This design was run with modified .lib files in place of the original ASAP7 PDK's. Gate delays, capacitances and power were changed (see the excerpt below), so these are not the results of the original ASAP7. The PDK's .lef, .gds and wire RC files are unchanged.

==> src/rtl/loop_cnt_ctrl.sv <==
// loop_cnt_ctrl: sequences an external loadable counter through a modulo-2^len index range
module loop_cnt_ctrl #(
    parameter int len = 5
) (
    input  logic           clk,
    input  logic           reset,
    input  logic           start,
    input  logic           abort,
    input  logic           stall,
    input  logic [len-1:0] startVal,
    input  logic [len-1:0] endVal,
    input  logic [len-1:0] cntVal,
    output logic           wrt,
    output logic           cnt,
    output logic [len-1:0] dataIn,
    output logic           busy,
    output logic           iterValid,
    output logic           last,
    output logic           done
);
    typedef enum logic [1:0] {IDLE, LOAD, RUN, DONE} state_t;
    state_t         r_state;
    state_t         w_next;
    logic [len-1:0] r_start_reg;
    logic [len-1:0] r_end_reg;
    logic           w_at_end;
    assign w_at_end = (cntVal == r_end_reg);
    // state register and loop bounds, bounds captured only when a start is accepted
    always_ff @(posedge clk) begin
        if (reset) begin
            r_state     <= IDLE;
            r_start_reg <= '0;
            r_end_reg   <= '0;
        end else begin
            r_state <= w_next;
            if (r_state == IDLE && start) begin
                r_start_reg <= startVal;
                r_end_reg   <= endVal;
            end
        end
    end
    // next state and strobes; the index itself always comes from the counter via cntVal
    always_comb begin
        w_next    = r_state;
        wrt       = 1'b0;
        cnt       = 1'b0;
        iterValid = 1'b0;
        last      = 1'b0;
        done      = 1'b0;
        busy      = (r_state != IDLE);
        dataIn    = r_start_reg;
        case (r_state)
            IDLE: w_next = start ? LOAD : IDLE;
            LOAD: begin
                wrt    = 1'b1;
                w_next = abort ? IDLE : RUN;
            end
            RUN: begin
                last      = w_at_end;
                iterValid = !stall && !abort;
                cnt       = !stall && !abort && !w_at_end;
                w_next    = abort ? IDLE : (!stall && w_at_end) ? DONE : RUN;
            end
            default: begin
                done   = 1'b1;
                w_next = IDLE;
            end
        endcase
    end
endmodule

==> config.mk <==
export PLATFORM = asap7
export DESIGN_NAME = loop_cnt_ctrl
export DESIGN_NICKNAME = d
export VERILOG_FILES = /design/src/rtl/loop_cnt_ctrl.sv
export SDC_FILE = /design/constraint.sdc
export NUM_CORES = 1
export LEC_CHECK = 0
export ABC_CLOCK_PERIOD_IN_PS = 140
export BC_NLDM_LIB_FILES = /design/modified/asap7sc7p5t_AO_RVT_FF_nldm_211120.lib /design/modified/asap7sc7p5t_INVBUF_RVT_FF_nldm_220122.lib /design/modified/asap7sc7p5t_OA_RVT_FF_nldm_211120.lib /design/modified/asap7sc7p5t_SIMPLE_RVT_FF_nldm_211120.lib /design/modified/asap7sc7p5t_SEQ_RVT_FF_nldm_220123.lib
export BUFFER_PORTS_ARGS = -buffer_cell BUFx2_ASAP7_75t_R
export CORE_MARGIN = 1
export CORE_UTILIZATION = 42
export CORNER = BC
export CTS_CLUSTER_SIZE = 8
export DETAILED_ROUTE_END_ITERATION = 12
export PLACE_DENSITY_LB_ADDON = 0.08
export SYNTH_ARGS = -nofsm -noshare
export SYNTH_HDL_FRONTEND = slang
export SYNTH_SLANG_ARGS = --single-unit
export TNS_END_PERCENT = 1
==> constraint.sdc <==
# times in ps, capacitances in fF
create_clock -name clk -period 140 [get_ports clk]
set_clock_uncertainty 15 [all_clocks]
set_input_delay 14 -clock clk [delete_from_list [all_inputs] [get_ports clk]]
set_output_delay 14 -clock clk [all_outputs]
set_load 2 [all_outputs]
==> asap7_excerpts/config.mk <==
# Excerpt of asap7/config.mk
# The design's config.mk overrides what is set with ?=.
export DONT_USE_CELLS          = *x1p*_ASAP7* *xp*_ASAP7*
export DONT_USE_CELLS          += SDF* ICG*
export IO_PLACER_H             ?= M4
export IO_PLACER_V             ?= M5
export MIN_ROUTING_LAYER       ?= M2
export MIN_CLK_ROUTING_LAYER   ?= M4
export MAX_ROUTING_LAYER       ?= M7
==> asap7_excerpts/tech.lef <==
# Excerpt of asap7/lef/asap7_tech_1x_201209.lef
LAYER M2
  TYPE ROUTING ;
  DIRECTION HORIZONTAL ;
  WIDTH 0.018 ;
  PITCH 0.045 0.036 ;
END M2
LAYER M3
  TYPE ROUTING ;
  DIRECTION VERTICAL ;
  PITCH 0.036 ;
  WIDTH 0.018 ;
END M3
LAYER M4
  TYPE ROUTING ;
  DIRECTION HORIZONTAL ;
  PITCH 0.048 ;
  WIDTH 0.024 ;
END M4
LAYER M5
  TYPE ROUTING ;
  DIRECTION VERTICAL ;
  PITCH 0.048 ;
  WIDTH 0.024 ;
END M5
LAYER M6
  TYPE ROUTING ;
  DIRECTION HORIZONTAL ;
  PITCH 0.064 ;
  WIDTH 0.032 ;
END M6
LAYER M7
  TYPE ROUTING ;
  DIRECTION VERTICAL ;
  PITCH 0.064 ;
  WIDTH 0.032 ;
  TYPE ROUTING ;
  DIRECTION VERTICAL ;
END M7
# Excerpt of asap7/lef/asap7sc7p5t_28_R_1x_220121a.lef
SITE asap7sc7p5t
  CLASS CORE ;
  SIZE 0.054 BY 0.270 ;
END asap7sc7p5t
==> asap7_excerpts/setRC.tcl <==
# Excerpt of asap7/setRC.tcl
# Resistance in kohm and capacitance in fF, per um of wire. Final timing uses extracted values instead.
set_layer_rc -layer M2 -resistance 4.62311E-02 -capacitance 1.84542E-01
set_layer_rc -layer M3 -resistance 3.63251E-02 -capacitance 1.53955E-01
set_layer_rc -layer M4 -resistance 2.03083E-02 -capacitance 1.89434E-01
set_layer_rc -layer M5 -resistance 1.93005E-02 -capacitance 1.71593E-01
set_layer_rc -layer M6 -resistance 1.18619E-02 -capacitance 1.76146E-01
set_layer_rc -layer M7 -resistance 1.25311E-02 -capacitance 1.47030E-01
set_wire_rc -signal -resistance 3.23151E-02 -capacitance 1.73323E-01
set_wire_rc -clock -resistance 5.13971E-02 -capacitance 1.44549E-01
==> asap7_excerpts/modified/cells.lib <==
/* modified .lib: these are not the original PDK's values */
/* An excerpt, not the whole library; the values are the modified ones that the flow read. It holds,
   for a selection of cell families, the type with the most total area after synthesis of run 1. It
   also covers part of the worst setup path after layout of run 1. Delay tables are given for some
   arcs of that path, cut to the rows and columns near its slews and loads. Further tables are
   examples, with their first few index points only. Units and nominal conditions, the same in each
   file, are given once. Everything else is left out. */
/* /design/modified/asap7sc7p5t_AO_RVT_FF_nldm_211120.lib (modified) */
library (asap7sc7p5t_AO_RVT_FF_nldm_211120) {
  delay_model : table_lookup;
  capacitive_load_unit (1,ff);
  leakage_power_unit : "1pW";
  time_unit : "1ps";
  voltage_unit : "1V";
  input_threshold_pct_fall : 50;
  input_threshold_pct_rise : 50;
  nom_voltage : 0.77;
  output_threshold_pct_fall : 50;
  output_threshold_pct_rise : 50;
  slew_lower_threshold_pct_fall : 10;
  slew_lower_threshold_pct_rise : 10;
  slew_upper_threshold_pct_fall : 90;
  slew_upper_threshold_pct_rise : 90;
  lu_table_template (delay_template_7x7_x1) {
    variable_1 : input_net_transition;
    variable_2 : total_output_net_capacitance;
  }
  cell (AO21x1_ASAP7_75t_R) {
    area : 0.08748;
    leakage_power () {
      value : 57.4106;
    }
    pin (Y) {
      direction : output;
      function : "(A1 * A2) + (B)";
      max_capacitance : 46.08;
      timing () {
        related_pin : "A1";
        timing_sense : positive_unate;
        timing_type : combinational;
        cell_rise (delay_template_7x7_x1) {
          index_1 ("5, 10, 20");
          index_2 ("0.72, 1.44");
          values ( \
            "12.5516, 14.8671", \
            "13.4453, 15.7646", \
            "14.925, 17.2868" \
          );
        }
      }
    }
    pin (A1) {
      direction : input;
      capacitance : 0.545607;
    }
    pin (A2) {
      direction : input;
      capacitance : 0.558072;
    }
    pin (B) {
      direction : input;
      capacitance : 0.558327;
    }
  }
}
/* /design/modified/asap7sc7p5t_INVBUF_RVT_FF_nldm_220122.lib (modified) */
library (asap7sc7p5t_INVBUF_RVT_FF_nldm_211120) {
  lu_table_template (delay_template_7x7_x1) {
    variable_1 : input_net_transition;
    variable_2 : total_output_net_capacitance;
  }
  cell (BUFx3_ASAP7_75t_R) {
    area : 0.08748;
    pin (Y) {
      direction : output;
      function : "A";
      max_capacitance : 92.16;
      timing () {
        related_pin : "A";
        timing_sense : positive_unate;
        timing_type : combinational;
        cell_rise (delay_template_7x7_x1) {
          index_1 ("5, 10");
          index_2 ("1.44, 2.88, 5.76");
          values ( \
            "11.3671, 13.0053, 15.8451", \
            "12.8652, 14.482, 17.3111" \
          );
        }
      }
    }
    pin (A) {
      direction : input;
      capacitance : 0.651902;
    }
  }
  cell (BUFx6f_ASAP7_75t_R) {
    area : 0.1458;
    leakage_power () {
      value : 203.525;
    }
    pin (Y) {
      direction : output;
      function : "A";
      max_capacitance : 184.32;
    }
    pin (A) {
      direction : input;
      capacitance : 1.25317;
    }
  }
  cell (INVx1_ASAP7_75t_R) {
    area : 0.04374;
    leakage_power () {
      value : 21.2005;
    }
    pin (Y) {
      direction : output;
      function : "!A";
      max_capacitance : 46.08;
      timing () {
        related_pin : "A";
        timing_sense : negative_unate;
        timing_type : combinational;
        cell_rise (delay_template_7x7_x1) {
          index_1 ("5, 10, 20");
          index_2 ("0.72, 1.44, 2.88");
          values ( \
            "5.25102, 7.24765, 11.1574", \
            "6.74533, 8.94786, 12.84", \
            "8.86007, 11.7857, 16.3958" \
          );
        }
      }
    }
    pin (A) {
      direction : input;
      capacitance : 0.731576;
    }
  }
}
/* /design/modified/asap7sc7p5t_OA_RVT_FF_nldm_211120.lib (modified) */
library (asap7sc7p5t_OA_RVT_FF_nldm_211120) {
  lu_table_template (delay_template_7x7_x1) {
    variable_1 : input_net_transition;
    variable_2 : total_output_net_capacitance;
  }
  power_lut_template (power_template_7x7_x1) {
    variable_1 : input_transition_time;
    variable_2 : total_output_net_capacitance;
  }
  cell (OA211x2_ASAP7_75t_R) {
    area : 0.11664;
    leakage_power () {
      value : 71.4155;
    }
    pin (Y) {
      direction : output;
      function : "(A1 * B * C) + (A2 * B * C)";
      max_capacitance : 92.16;
      timing () {
        related_pin : "A1";
        timing_sense : positive_unate;
        timing_type : combinational;
        cell_rise (delay_template_7x7_x1) {
          index_1 ("5, 10");
          index_2 ("1.44, 2.88, 5.76");
          values ( \
            "17.4231, 20.0191, 24.3068", \
            "18.7008, 21.2108, 25.5191" \
          );
        }
      }
      internal_power () {
        related_pin : "C";
        when : "(!A1 * A2 * B)";
        rise_power (power_template_7x7_x1) {
          index_1 ("5, 10");
          index_2 ("1.44, 2.88, 5.76");
          values ( \
            "0.162054, 0.16629, 0.17281", \
            "0.160551, 0.164644, 0.171221" \
          );
        }
      }
    }
    pin (A1) {
      direction : input;
      capacitance : 0.541166;
    }
    pin (A2) {
      direction : input;
      capacitance : 0.570419;
    }
    pin (B) {
      direction : input;
      capacitance : 0.437017;
    }
    pin (C) {
      direction : input;
      capacitance : 0.447261;
    }
  }
}
/* /design/modified/asap7sc7p5t_SIMPLE_RVT_FF_nldm_211120.lib (modified) */
library (asap7sc7p5t_SIMPLE_RVT_FF_nldm_250407) {
  lu_table_template (delay_template_7x7) {
    variable_1 : input_net_transition;
    variable_2 : total_output_net_capacitance;
  }
  power_lut_template (power_template_7x7) {
    variable_1 : input_transition_time;
    variable_2 : total_output_net_capacitance;
  }
  cell (AND3x1_ASAP7_75t_R) {
    area : 0.08748;
    pin (Y) {
      direction : output;
      function : "(A * B * C)";
      max_capacitance : 46.08;
      timing () {
        related_pin : "C";
        timing_sense : positive_unate;
        timing_type : combinational;
        cell_rise (delay_template_7x7) {
          index_1 ("10, 20");
          index_2 ("0.72, 1.44");
          values ( \
            "14.2432, 16.3234", \
            "15.2021, 17.2893" \
          );
        }
      }
    }
    pin (A) {
      direction : input;
      capacitance : 0.516124;
    }
    pin (B) {
      direction : input;
      capacitance : 0.483833;
    }
    pin (C) {
      direction : input;
      capacitance : 0.509879;
    }
  }
  cell (AND5x1_ASAP7_75t_R) {
    area : 0.11664;
    cell_leakage_power : 34.7068;
    leakage_power () {
      value : 34.7068;
    }
    pin (Y) {
      direction : output;
      function : "(A * B * C * D * E)";
      max_capacitance : 368.64;
    }
    pin (A) {
      direction : input;
      capacitance : 0.446967;
    }
    pin (B) {
      direction : input;
      capacitance : 0.411621;
    }
    pin (C) {
      direction : input;
      capacitance : 0.410505;
    }
    pin (D) {
      direction : input;
      capacitance : 0.41025;
    }
    pin (E) {
      direction : input;
      capacitance : 0.44272;
    }
  }
  cell (NAND2x1_ASAP7_75t_R) {
    area : 0.08748;
    cell_leakage_power : 90.5483;
    leakage_power () {
      value : 90.5483;
    }
    pin (Y) {
      direction : output;
      function : "(!A) + (!B)";
      max_capacitance : 46.08;
      timing () {
        related_pin : "A";
        timing_sense : negative_unate;
        timing_type : combinational;
        cell_rise (delay_template_7x7) {
          index_1 ("5, 10");
          index_2 ("0.72, 1.44, 2.88");
          values ( \
            "7.59984, 9.56206, 13.3763", \
            "9.2061, 11.18, 15.0203" \
          );
        }
      }
      internal_power () {
        related_pin : "B";
        rise_power (power_template_7x7) {
          index_1 ("5, 10");
          index_2 ("0.72, 1.44, 2.88");
          values ( \
            "0.284891, 0.311478, 0.335805", \
            "0.259838, 0.282905, 0.309735" \
          );
        }
      }
    }
    pin (A) {
      direction : input;
      capacitance : 1.15451;
    }
    pin (B) {
      direction : input;
      capacitance : 1.15619;
    }
  }
  cell (NOR2x1_ASAP7_75t_R) {
    area : 0.08748;
    cell_leakage_power : 52.2951;
    leakage_power () {
      value : 52.2951;
    }
    pin (Y) {
      direction : output;
      function : "(!A * !B)";
      max_capacitance : 46.08;
      timing () {
        related_pin : "A";
        timing_sense : negative_unate;
        timing_type : combinational;
        cell_rise (delay_template_7x7) {
          index_1 ("5, 10");
          index_2 ("0.72, 1.44");
          values ( \
            "4.53052, 5.7919", \
            "5.3443, 6.64594" \
          );
        }
      }
    }
    pin (A) {
      direction : input;
      capacitance : 1.11123;
    }
    pin (B) {
      direction : input;
      capacitance : 1.12627;
    }
  }
  cell (OR4x1_ASAP7_75t_R) {
    area : 0.10206;
    cell_leakage_power : 71.7046;
    leakage_power () {
      value : 71.7046;
    }
    pin (Y) {
      direction : output;
      function : "(A) + (B) + (C) + (D)";
      max_capacitance : 46.08;
      timing () {
        related_pin : "A";
        timing_sense : positive_unate;
        timing_type : combinational;
        cell_rise (delay_template_7x7) {
          index_1 ("5, 10, 20");
          index_2 ("0.72, 1.44, 2.88");
          values ( \
            "10.8746, 13.1199, 17.3309", \
            "12.4284, 14.6764, 18.8997", \
            "14.5703, 16.8631, 21.1223" \
          );
        }
      }
    }
    pin (A) {
      direction : input;
      capacitance : 0.663499;
    }
    pin (B) {
      direction : input;
      capacitance : 0.619781;
    }
    pin (C) {
      direction : input;
      capacitance : 0.618457;
    }
    pin (D) {
      direction : input;
      capacitance : 0.636747;
    }
  }
  cell (XOR2x2_ASAP7_75t_R) {
    area : 0.16038;
    cell_leakage_power : 108.827;
    leakage_power () {
      value : 108.827;
    }
    pin (Y) {
      direction : output;
      function : "(A * !B) + (!A * B)";
      max_capacitance : 92.16;
      timing () {
        related_pin : "A";
        timing_sense : non_unate;
        timing_type : combinational;
        cell_rise (delay_template_7x7) {
          index_1 ("20, 40");
          index_2 ("1.44, 2.88");
          values ( \
            "22.0438, 24.1503", \
            "25.1109, 27.2008" \
          );
        }
      }
    }
    pin (A) {
      direction : input;
      capacitance : 0.786703;
    }
    pin (B) {
      direction : input;
      capacitance : 0.854575;
    }
  }
}
/* /design/modified/asap7sc7p5t_SEQ_RVT_FF_nldm_220123.lib (modified) */
library (asap7sc7p5t_SEQ_RVT_FF_nldm_220123) {
  lu_table_template (delay_template_7x7) {
    variable_1 : input_net_transition;
    variable_2 : total_output_net_capacitance;
  }
  power_lut_template (passive_power_template_7x1) {
    variable_1 : input_transition_time;
  }
  cell (DFFHQNx1_ASAP7_75t_R) {
    area : 0.2916;
    leakage_power () {
      value : 129.6;
    }
    pin (QN) {
      direction : output;
      function : "IQN";
      max_capacitance : 46.08;
      timing () {
        related_pin : "CLK";
        timing_sense : non_unate;
        timing_type : rising_edge;
        cell_rise (delay_template_7x7) {
          index_1 ("10, 20, 40");
          index_2 ("0.72, 1.44, 2.88");
          values ( \
            "41.6868, 45.5708, 52.0052", \
            "44.7122, 48.6455, 55.0714", \
            "49.085, 53.0255, 59.4492" \
          );
        }
      }
    }
    pin (CLK) {
      direction : input;
      capacitance : 0.584651;
      internal_power () {
        when : "(!D * !QN)";
        fall_power (passive_power_template_7x1) {
          index_1 ("5, 10, 20");
          values ( \
            "0.46716, 0.463389, 0.460033" \
          );
        }
      }
    }
    pin (D) {
      direction : input;
      capacitance : 0.695912;
    }
    ff (IQN,IQNN) {
      clocked_on : "CLK";
      next_state : "!D";
    }
  }
}
The following results are with the modified .lib, not the original.
Yosys cells after proc, flatten, opt, wreduce, memory -nomap -nowiden
Cells that the tools add are included.
{ "totals": {"register_bits": 12, "input_bits": 20, "output_inout_bits": 11, "wordCells": 26} }
{ "op_classes": {"reduce_logical": 10, "n_eq_ne": 3, "n_mux": 10} }
{ "op_table": {"columns": ["op", "count"], "rows": [
  ["1-bit two-way mux", 7],
  ["2-bit case mux with 3 select lines", 1],
  ["5-bit equality test", 1],
  ["1-bit logical AND", 4],
  ["2-bit two-way mux", 2],
  ["1-bit logical NOT", 3],
  ["3-bit OR reduction", 1],
  ["2-bit by 1-bit equality test with 1-bit output, second input constant", 1],
  ["2-bit equality test, second input constant", 1],
  ["2-bit logical NOT", 1],
  ["2-bit nonzero test", 1]
]} }

Longest topological paths before layout
Gate-level depths: netlist of run 1.
{ "depth": {"depth_word": 5, "mapped_depth": 5, "depth_no_buf": 3} }

Least setup slack after synthesis of run 1
No wires, ideal clock.
{ "synth_timing": {"path_kind": "register to register", "startpoint": "register r_state[0]", "endpoint": "register r_start_reg[0], in the netlist dataIn[0]", "path_stages_with_launch": 6, "slack_ps": -3.5, "required_ps": 114.0, "arrival_time_ps": 117.5, "n_path_buf": 2, "setup_time_ps": 11.0, "synth_period_minus_slack_ps": 143.5, "path_cell_list": "DFFHQNx1 > BUFx6f > NAND3x2 > BUFx12f > NAND2x1 > OA211x2"} }
{ "synth_between": {"elab_chain_len": 2} }
{ "synth_rtl": {"columns": ["item", "line_no", "text"], "rows": [
  ["start: declaration", "22", "state_t r_state;"],
  ["start signal: assignment", "35", "r_state <= w_next;"],
  ["2-bit logical NOT", "36", "if (r_state == IDLE && start) begin"],
  ["1-bit logical AND", "36", null],
  ["end signal: assignment", "37", "r_start_reg <= startVal;"],
  ["end: declaration", "24", "logic [len-1:0] r_start_reg;"]
]} }
Every way passes these cells.
A chain may end at the register's enable or synchronous reset.

Final worst setup path of run 1
{ "layout_timing": {"startpoint": "register r_end_reg[0]", "endpoint": "output port last"} }
{ "layout_between": {"elab_chain_len": 2} }
{ "layout_rtl": {"columns": ["item", "line_no", "text"], "rows": [
  ["start: declaration", "25", "logic [len-1:0] r_end_reg;"],
  ["start signal: assignment", "38", "r_end_reg <= endVal;"],
  ["5-bit equality test", "27", "assign w_at_end = (cntVal == r_end_reg);"],
  ["1-bit two-way mux", "52", "case (r_state)"],
  ["end: declaration", "18", "output logic last,"]
]} }
Every way passes these cells.

Use of the excerpt's cells after synthesis of run 1
{ "synth_cells_by_type": {"columns": ["lib_cell", "count", "total_area_um2"], "rows": [
  ["DFFHQNx1", 12, 3.499],
  ["OA211x2", 10, 1.166],
  ["NAND2x1", 11, 0.962],
  ["XOR2x2", 5, 0.802],
  ["INVx1", 12, 0.525],
  ["BUFx6f", 2, 0.292],
  ["NOR2x1", 3, 0.262],
  ["AND5x1", 2, 0.233],
  ["AO21x1", 2, 0.175],
  ["OR4x1", 1, 0.102],
  ["AND3x1", 1, 0.087],
  ["BUFx3", 1, 0.087],
  ["types not in the excerpt (5)", 5, 0.802],
  ["all cells", 67, 8.996]
]} }

Slew, load and delay along the final worst setup path of run 1
With extracted wires. A load is pins plus wire; the timer also models wire resistance, so a delay can differ from the table's value at that load.
{ "layout_path_start": {"path_kind": "register to output", "launch_clock_arrival_ps": 30.3} }
{ "layout_arcs": {"columns": ["lib_cell", "arc", "edge_in_out", "wire_delay_in_ps", "input_transition_ps", "fanout", "output_load_fF", "arc_delay_ps"], "rows": [
  ["DFFHQNx1", "CLK->QN", "rise->rise", 0.0, 18.5, 2, 1.49, 48.4],
  ["XOR2x2", "A->Y", "rise->rise", 0.1, 20.7, 1, 0.99, 21.5],
  ["AND5x2", "D->Y", "rise->rise", 0.1, 6.1, 3, 2.54, 24.6],
  ["AND3x1", "C->Y", "rise->rise", 0.2, 12.2, 1, 0.86, 14.8],
  ["BUFx3", "A->Y", "rise->rise", 0.1, 7.8, 1, 2.20, 13.0]
]} }
{ "layout_path_end": {"arrival_time_ps": 153.3, "required_ps": 111.0, "slack_ps": -42.3} }

The following results are with the modified .lib, not the original.
==> results of run 1 <==
-- per-stage QoR --
step | setup TNS [ps] | area (sq um) | setup WS [ps]
detailed placement | -76.50 | 12.68 | -8.708
CTS | -245.6 | 15.18 | -42.27
finish | -267.1 | 15.21 | -42.27
global route | -321.1 | 15.21 | -47.53
global placement | -72.81 | 12.68 | -8.531
floorplan | -35.15 | 8.996 | -3.540
-- worst max-delay path: cells and delay by family, from the launching register on --
kind                   cells  cell delay [ps]
XOR/XNOR                   1               21
AND/OR/NAND/NOR            2               39
buffers and inverters      1               13
flip-flops                 1               48
-- repair_timing --
item                                    CTS  global route
endpoints found under the setup margin   14            17
gates resized for setup                   7             2
pin swaps                                 5             3
hold buffers                             24             0
setup buffers                             1             0
hold endpoints to repair                 12             0
-- final cells by class --
class                      instances  area [sq um]  share of cell area
clock buffer                       4        0.3645             0.02397
inverter                          12        0.5249             0.03452
multi-input combinational         38         4.432              0.2915
sequential                        12         3.499              0.2301
tap                               32        0.9331             0.06136
timing repair buffer              67         5.453              0.3586
-- path summary, 6_finish.rpt --
| check | slack, ps | from | end |
|---|---|---|---|
| worst max-delay path | -42 | r_end_reg[0] | last |
| worst max register to register | -13 | r_state[0] | r_state[1] |
| worst min-delay path | 3 | abort | r_state[1] |
| worst min register to register | 45 | dataIn[1] | dataIn[1] |
-- synthesized netlist by cell type --
cell type	count	area [sq um]
NAND3x2	1	0.2916
NOR2x1	3	0.2624
INVx1	12	0.5249
BUFx6f	2	0.2916
NAND2x1	11	0.9623
OR3x1	1	0.08748
XOR2x2	5	0.8019
AND3x1	1	0.08748
AND5x1	2	0.2333
OR4x1	1	0.1021
DFFHQNx1	12	3.499
OA211x2	10	1.166
BUFx12f	1	0.2624
AO21x1	2	0.1750
AND2x2	1	0.08748
BUFx3	1	0.08748
BUFx2	1	0.07290
-- logic make-up after synthesis --
kind of cell    after synthesis  share of synthesized area
compound gates               12                     0.1491
xor+xnor                      5                    0.08914
buf+inv                      17                     0.1378
flops                        12                     0.3890
simple gates                 21                     0.2350
-- report_power, final --
group	total, mW	internal [mW]	switching (mW)	leakage (nW)
logic	0.105	0.0643	0.0403	6.23
clock network	0.101	0.0499	0.0513	0.204
registers	0.0969	0.0905	0.00644	1.66
total	0.303	0.205	0.0981	8.10
-- routing by layer --
metal  global-route usage  part of all wire
M2                 0.1148              0.36
M3                 0.1093              0.46
M4                0.03725             0.097
M5                0.03715             0.081
M6                      0                 0
M7                      0                 0
==> results.json, run 1 <==
{
  "status": "complete, but fails checks",
  "violations": "negative setup slack",
  "numPortBuffers": 30,
  "gp_congestion": 0.4716,
  "period_share": 1.302,
  "yosys_register_bits": 12,
  "fin_nets": 154,
  "h-tree-depth": 1,
  "ant_nets": 0,
  "rows": 16,
  "cts_tree": "built",
  "cts_buffer_depth": 2,
  "cellLeakagePower_nw": 8.098,
  "core-area_sq_um": 19.83,
  "drive_gt1_frac": 0.6692,
  "finalCriticalPeriod_ps": 182.3,
  "worstPathCellList": "XOR2x2 > AND5x2 > AND3x1 > BUFx3",
  "critical_path_class": "reg -> out",
  "vias": 827,
  "critPathSlowestCell": "DFFHQNx1",
  "fmax_mhz": 5486,
  "hpwl_um": 130.1,
  "dp_cells": 136,
  "path_clk_slew_ps": 19,
  "final_cell_mix": "BUFx2 (51), BUFx3 (14), INVx1 (12), DFFHQNx1 (12), NAND2x1 (11)",
  "m4_length_um": 18,
  "layout_commonest_cell": "BUFx2",
  "critPathArrivalTime_ps": 153,
  "grt_max_degree": 11,
  "antennaDiodeCount": 0,
  "synth_nets": 87,
  "slew_headroom": 0.9214,
  "grt-ovfl-total": 0,
  "slowest_delay_ps": 48,
  "yosysWarnings": 1,
  "die_w_um": 6.628,
  "seq_area_frac_synth": 0.3890,
  "start_kind": "register",
  "grt_pass1_wl_um": 327,
  "rsz0062_at_grt": "true",
  "hold_class": "in -> reg",
  "drc_errors": 0,
  "post_drt_wl_per_cell_um": 1.121,
  "area_growth_pct": 69.04,
  "layout.cells.non_filler": 165,
  "wl_m2_um": 67,
  "critPathMaxFanout": 3,
  "worstPathRequired_ps": 111,
  "track_usage": 0.05994,
  "root_buffer": "BUFx2",
  "final.setup.worst_slack_ps": -42.27,
  "holdWs_ps": 3.210,
  "yosysUniqueCellTypes": 17,
  "setup_violations": 17,
  "cp-end-kind": "primary output",
  "vdd.ir_drop.worst_mv": 5.663,
  "power.density_nw_per_um2": 19910,
  "rr_worst_depth": 6,
  "drt_iter0_markers": 22,
  "wirelength_um": 185,
  "fin_util": 0.7669,
  "cts.sinks": 12,
  "maxCapViolCount": 0,
  "die_y_um": 6.628,
  "drt-pass1-iter-count": 4,
  "whs_path_depth": 5,
  "initial_core_util": 0.4537,
  "cts_buffers": 3,
  "syn_area_per_cell_sq_um": 0.1343,
  "drv_slew": 0,
  "netlist_area_sq_um": 8.996,
  "num_io_pins": 31,
  "clk_latency_ps": 31,
  "first_global_vias": 865,
  "wl_m3_um": 85,
  "fillers": 112,
  "vias_per_cell": 5.012,
  "dieArea_sq_um": 43.93,
  "tightestPinTransition_ps": 25.15,
  "hold_viol_final": 0,
  "synth_cells": 67,
  "finalPower_mw": 0.3027
}
(Power assumes the default switching activity.)
==> run 2, diff against run 1 <==
--- a/config.mk
+++ b/config.mk
@@ -6,9 +6,11 @@
 export NUM_CORES = 1
 export LEC_CHECK = 0
+export ABC_AREA = 1
 export ABC_CLOCK_PERIOD_IN_PS = 140
 export BC_NLDM_LIB_FILES = /design/modified/asap7sc7p5t_AO_RVT_FF_nldm_211120.lib /design/modified/asap7sc7p5t_INVBUF_RVT_FF_nldm_220122.lib /design/modified/asap7sc7p5t_OA_RVT_FF_nldm_211120.lib /design/modified/asap7sc7p5t_SIMPLE_RVT_FF_nldm_211120.lib /design/modified/asap7sc7p5t_SEQ_RVT_FF_nldm_220123.lib
 export BUFFER_PORTS_ARGS = -buffer_cell BUFx2_ASAP7_75t_R
+export CORE_ASPECT_RATIO = 1.4
 export CORE_MARGIN = 1
-export CORE_UTILIZATION = 42
+export CORE_UTILIZATION = 43
 export CORNER = BC
 export CTS_CLUSTER_SIZE = 8
@@ -18,3 +20,3 @@
 export SYNTH_HDL_FRONTEND = slang
 export SYNTH_SLANG_ARGS = --single-unit
-export TNS_END_PERCENT = 1
+export TNS_END_PERCENT = 10
==> constraint.sdc (replaced) <==
# times in ps, capacitances in fF
create_clock -name clk -period 140 [get_ports clk]
set_clock_uncertainty 15 [all_clocks]
set_input_delay 7 -clock clk [delete_from_list [all_inputs] [get_ports clk]]
set_output_delay 7 -clock clk [all_outputs]
set_load 2 [all_outputs]
The following results are with the modified .lib, not the original.
==> run 2 against run 1 <==
Global-route usage fell by 0.43 points. Via count fell by 1.1%. Largest cell class unchanged. Combinational power barely moved. The run still ends with negative setup slack unresolved. Final area rose by 7.9%. Utilization fell by 0.68 points. Register-to-register slack improved by 15 ps. Flip-flop and latch count did not move.
==> results.json, run 2 <==
{
  "status": "complete, but fails checks",
  "violations": "negative setup slack",
  "core-area_sq_um": 21.58,
  "antennaDiodeCount": 0,
  "critPathSlowestCell": "DFFHQNx2",
  "area_growth_pct": 65.45,
  "reg2reg_slack_ps": 3,
  "layout_commonest_cell": "BUFx2",
  "start_kind": "register",
  "worstPathCellList": "BUFx6f > NOR2x1 > NAND3x1 > INVx1 > BUFx2",
  "clk_latency_ps": 30,
  "cts_buffer_depth": 2,
  "rows": 20,
  "synth_cells": 78,
  "hold_class": "in -> reg",
  "yosys.area.top_type_share": 0.3529,
  "initial_core_util": 0.4594,
  "tns_ps": -99.69,
  "die_w_um": 6.058,
  "vdd.ir_drop.worst_mv": 5.670,
  "drv_slew": 0,
  "r2r_start": "r_end_reg[2]",
  "post_drt_wl_per_cell_um": 0.9947,
  "grt_pass1_wl_um": 325,
  "critical_path_class": "reg -> out",
  "power.density_nw_per_um2": 18050,
  "wirelength_um": 187,
  "grt_max_degree": 22,
  "vias": 818,
  "synthTopCellsByCount": "INVx1 (16), NOR2x1 (13), DFFHQNx1 (12), OA21x2 (10), AOI21x1 (5)",
  "fin_util": 0.7601,
  "layout.cells.non_filler": 188,
  "yosysUniqueCellTypes": 17,
  "hold_viol_final": 0,
  "period_share": 1.201,
  "yosys_register_bits": 12,
  "first_global_vias": 869,
  "yosysWarnings": 1,
  "drive_gt1_frac": 0.6554,
  "numPortBuffers": 30,
  "netlist_area_sq_um": 9.914,
  "path_clk_slew_ps": 18,
  "h-tree-depth": 1,
  "vias_per_cell": 4.351,
  "worstHoldEndpoint": "r_state[0]",
  "fmax_mhz": 5947,
  "cts_buffers": 3,
  "root_buffer": "BUFx2",
  "num_io_pins": 31,
  "placed_cell_area_sq_um": 13.36,
  "post-place-ws_ps": 1.099,
  "synth_flop_cell": "DFFHQNx1",
  "grt-ovfl-total": 0,
  "holdWs_ps": 0.4874,
  "syn_area_per_cell_sq_um": 0.1271,
  "die_y_um": 7.681,
  "rr_worst_depth": 7,
  "cellLeakagePower_nw": 8.339,
  "critPathArrivalTime_ps": 146,
  "rsz0062_at_grt": "true",
  "synth_nets": 98,
  "hpwl_um": 133.6,
  "dieArea_sq_um": 46.53,
  "slowest_delay_ps": 53,
  "yosysTopAreaCell": "DFFHQNx1",
  "drt-pass1-iter-count": 2,
  "finalPower_mw": 0.2961,
  "dp_cells": 151,
  "tightestPinTransition_ps": 38.18,
  "whs_path_depth": 5,
  "seq_area_frac_synth": 0.3529,
  "synth.most_common_cell": "INVx1",
  "design_area_sq_um": 16.40,
  "cts.sinks": 12,
  "final.setup.worst_slack_ps": -28.16,
  "final_cell_mix": "BUFx2 (59), INVx1 (16), NOR2x1 (13)",
  "fillers": 119,
  "maxCapViolCount": 0,
  "ant_nets": 0,
  "drt_iter0_markers": 11,
  "slew_headroom": 0.8807,
  "min_from": "start",
  "synth_area_leaders": "DFFHQNx1 (35%), NOR2x1 (11%), OA21x2 (10%)",
  "track_usage": 0.05568,
  "fin_nets": 169,
  "cts_tree": "built",
  "finalCriticalPeriod_ps": 168.2,
  "setup_violations": 6,
  "synthArstFlopShare": 0,
  "worstPathRequired_ps": 118,
  "critPathMaxFanout": 4,
  "drc_errors": 0,
  "gp_congestion": 0.4986,
  "reg2reg_to": "r_state[0]",
  "cp-end-kind": "primary output"
}
run 2: timing repair:
item | CTS | global route
hold endpoints to repair | 12 | 0
endpoints found under the setup margin | 6 | 7
hold buffers | 31 | 0
pin swaps | 5 | 2
gates resized for setup | 8 | 0
setup buffers | 2 | 0
run 2: where the power goes:
group / total [mW] / switching, mW / internal, mW / leakage (nW)
sequential: 0.0940 / 0.00436 / 0.0897 / 1.71
combinational: 0.103 / 0.0437 / 0.0596 / 6.43
clock: 0.0988 / 0.0489 / 0.0499 / 0.204
total: 0.296 / 0.0969 / 0.199 / 8.34
run 2: worst max-delay path by stage:
| stage | slack (ps) | start | endpoint | cells after the start |
|---|---|---|---|---|
| final | -28 | r_state[1] | iterValid | 5 |
| after global routing | -34 | r_end_reg[4] | last | 6 |
| after CTS | -30 | r_end_reg[4] | last | 6 |
| after detailed placement | 1 | r_state[0] | r_end_reg[0] | 3 |
| after global placement | 2 | r_state[0] | r_end_reg[0] | 3 |
| after floorplan | -5 | r_state[1] | dataIn[0] | 4 |
run 2: critical path: cells and delay by family (launching register included):
kind | cells | cell delay [ps]
DFF | 1 | 53
buffers and inverters | 3 | 39
and+or+nand+nor | 2 | 23
run 2: logic make-up after synthesis:
family,after synthesis,synth area share
xor+xnor,5,0.08088
flops,12,0.3529
simple gates,27,0.2882
buf+inv,19,0.1162
compound gates,15,0.1618
run 2: cell type report:
type / instances / area (sq um) / area share
clock buffers: 4 / 0.3645 / 0.02222
inverters: 16 / 0.6998 / 0.04267
repair buffers: 69 / 5.395 / 0.3289
flip-flops and latches: 12 / 3.514 / 0.2142
multi-input cells: 47 / 5.263 / 0.3209
well taps: 40 / 1.166 / 0.07111
run 2: metal layers:
| metal | share of wire | routed length [um] | global-route usage | up-vias |
|---|---|---|---|---|
| M3 | 0.45 | 84 | 0.1077 | 37 |
| M5 | 0.064 | 12 | 0.03499 | 0 |
| M2 | 0.36 | 67 | 0.09653 | 392 |
| M6 | 0 | 0 | 0 | 0 |
| M1 | - | - | - | 373 |
| M7 | 0 | 0 | 0 | - |
| M4 | 0.12 | 23 | 0.03686 | 16 |
==> run 3, diff against run 2 <==
ABC_CLOCK_PERIOD_IN_PS = 171   (was 140)
CORE_ASPECT_RATIO = not set   (was 1.4)
CORE_MARGIN = not set   (was 1)
CORE_UTILIZATION = 48   (was 43)
RECOVER_POWER = 25   (was not set)
clock period = 171 ps   (was 140 ps; I/O delays follow)
The following results are with the modified .lib, not the original.
==> run 3 against run 2 <==
The flow still finishes with violations (negative setup slack). Sequential share of layout area decreased by 0.33 points. Total power is 15% lower. Sequential power shrank 18%. Via count up 8.8%. Non-clock buffer count is 8 higher. Register-to-register slack about the same. Worst setup slack better by 28 ps. Final area grew 1.2%. Final cell count is the same. Die area decreased by 8.0%. Critical path type unchanged. Largest power group unchanged.
==> results.json, run 3 (synthesized netlist as in run 2, its figures left out) <==
{
  "first_global_vias": 922,
  "final.setup.worst_slack_ps": -0.4040,
  "drt-pass1-iter-count": 2,
  "period_share": 1.002,
  "drv_slew": 0,
  "dieArea_sq_um": 42.82,
  "critPathMaxFanout": 2,
  "layout.cells.non_filler": 188,
  "fmax_mhz": 5834,
  "wirelength_um": 218,
  "drt_iter0_markers": 7,
  "cp-end-kind": "primary output",
  "die_y_um": 6.544,
  "core-area_sq_um": 19.36,
  "slew_headroom": 0.8841,
  "hold_class": "in -> reg",
  "h-tree-depth": 1,
  "root_buffer": "BUFx2",
  "final_cell_mix": "BUFx2 (73), INVx1 (16), NOR2x1 (13)",
  "num_io_pins": 31,
  "fin_nets": 177,
  "r2r_start": "r_state[0]",
  "rows": 16,
  "setup_violations": 1,
  "die_w_um": 6.544,
  "cts_buffer_depth": 2,
  "worstPathRequired_ps": 147,
  "post_drt_wl_per_cell_um": 1.160,
  "vdd.ir_drop.worst_mv": 4.942,
  "rr_worst_depth": 6,
  "worstHoldEndpoint": "r_state[0]",
  "placed_cell_area_sq_um": 12.67,
  "initial_core_util": 0.5120,
  "critPathArrivalTime_ps": 148,
  "hold_viol_final": 0,
  "clk_latency_ps": 31,
  "antennaDiodeCount": 0,
  "finalPower_mw": 0.2509,
  "drive_gt1_frac": 0.6731,
  "reg2reg_slack_ps": 3,
  "numPortBuffers": 30,
  "violations": "negative setup slack",
  "cellLeakagePower_nw": 8.293,
  "rsz0062_at_grt": "true",
  "reg2reg_to": "dataIn[1]",
  "hpwl_um": 131.7,
  "layout_commonest_cell": "BUFx2",
  "min_from": "start",
  "tns_ps": -0.4040,
  "cts.sinks": 12,
  "gp_congestion": 0.4968,
  "critical_path_class": "reg -> out",
  "vias_per_cell": 4.734,
  "cts_buffers": 3,
  "grt-ovfl-total": 0,
  "holdWs_ps": 3.256,
  "cts_tree": "built",
  "tightestPinTransition_ps": 37.08,
  "start_kind": "register",
  "grt_pass1_wl_um": 371,
  "design_area_sq_um": 16.59,
  "power.density_nw_per_um2": 15120,
  "dp_cells": 138,
  "finalCriticalPeriod_ps": 171.4,
  "track_usage": 0.06917,
  "ant_nets": 0,
  "area_growth_pct": 67.36,
  "drc_errors": 0,
  "whs_path_depth": 5,
  "path_clk_slew_ps": 20,
  "status": "complete, but fails checks",
  "maxCapViolCount": 0,
  "vias": 890,
  "grt_max_degree": 22
}
## run 3: changes by cell type in the layout (fill, tap and decap cells not counted), sizes merged
cell,before,now
BUF,73,81
## run 3: area by class of cell
class                   instances  area, sq um
repair buffers                 77        5.774
multi-input cells              47        5.322
flip-flops and latches         12        3.499
fillers                        90        2.770
well taps                      32       0.9331
inverters                      16       0.6998
clock buffers                   4       0.3645
## run 3: how the worst max path moves through the flow
| stage | start | endpoint | slack [ps] | cells after the start |
|---|---|---|---|---|
| final | r_end_reg[4] | last | -0.4 | 6 |
| after global routing | r_end_reg[2] | last | -6 | 6 |
| after CTS | r_end_reg[4] | last | -5 | 6 |
| after detailed placement | r_state[0] | r_end_reg[0] | 24 | 3 |
| after global placement | r_state[0] | r_end_reg[0] | 26 | 3 |
| after floorplan | r_state[1] | r_end_reg[1] | 23 | 4 |
## run 3: report_power, final
part	switching (mW)	leakage [nW]	internal (mW)
clock	0.0428	0.204	0.0409
combinational	0.0387	6.42	0.0515
sequential	0.00366	1.67	0.0733
total	0.0852	8.29	0.166
## run 3: per-stage QoR
stage                 util  setup slack [ps]
floorplan                -             23.39
global placement    0.6544             25.87
detailed placement  0.6544             24.15
CTS                 0.8449            -4.820
global route        0.8569            -5.508
finish              0.8569           -0.4040
## run 3: timing repair
item | in CTS | in global routing
setup endpoints to repair | 3 | 5
hold buffers | 42 | 0
endpoints found under the hold margin | 12 | 0
pin swaps | 0 | 3
setup buffers | 3 | 1
gates resized for setup | 0 | 4
## run 3: per-layer routing
layer | global-route usage | wire (um)
M2 | 0.1214 | 77
M3 | 0.1440 | 103
M4 | 0.03500 | 22
M5 | 0.03689 | 14
M6 | 0 | 0
M7 | 0 | 0
## run 3: worst max-delay path, stage by stage (launching register included)
cell      delay, ps
DFFHQNx1         49
XNOR2x2          22
NOR2x1            8
NAND2x2           7
NOR2x1            6
AND2x2           13
BUFx6f           11
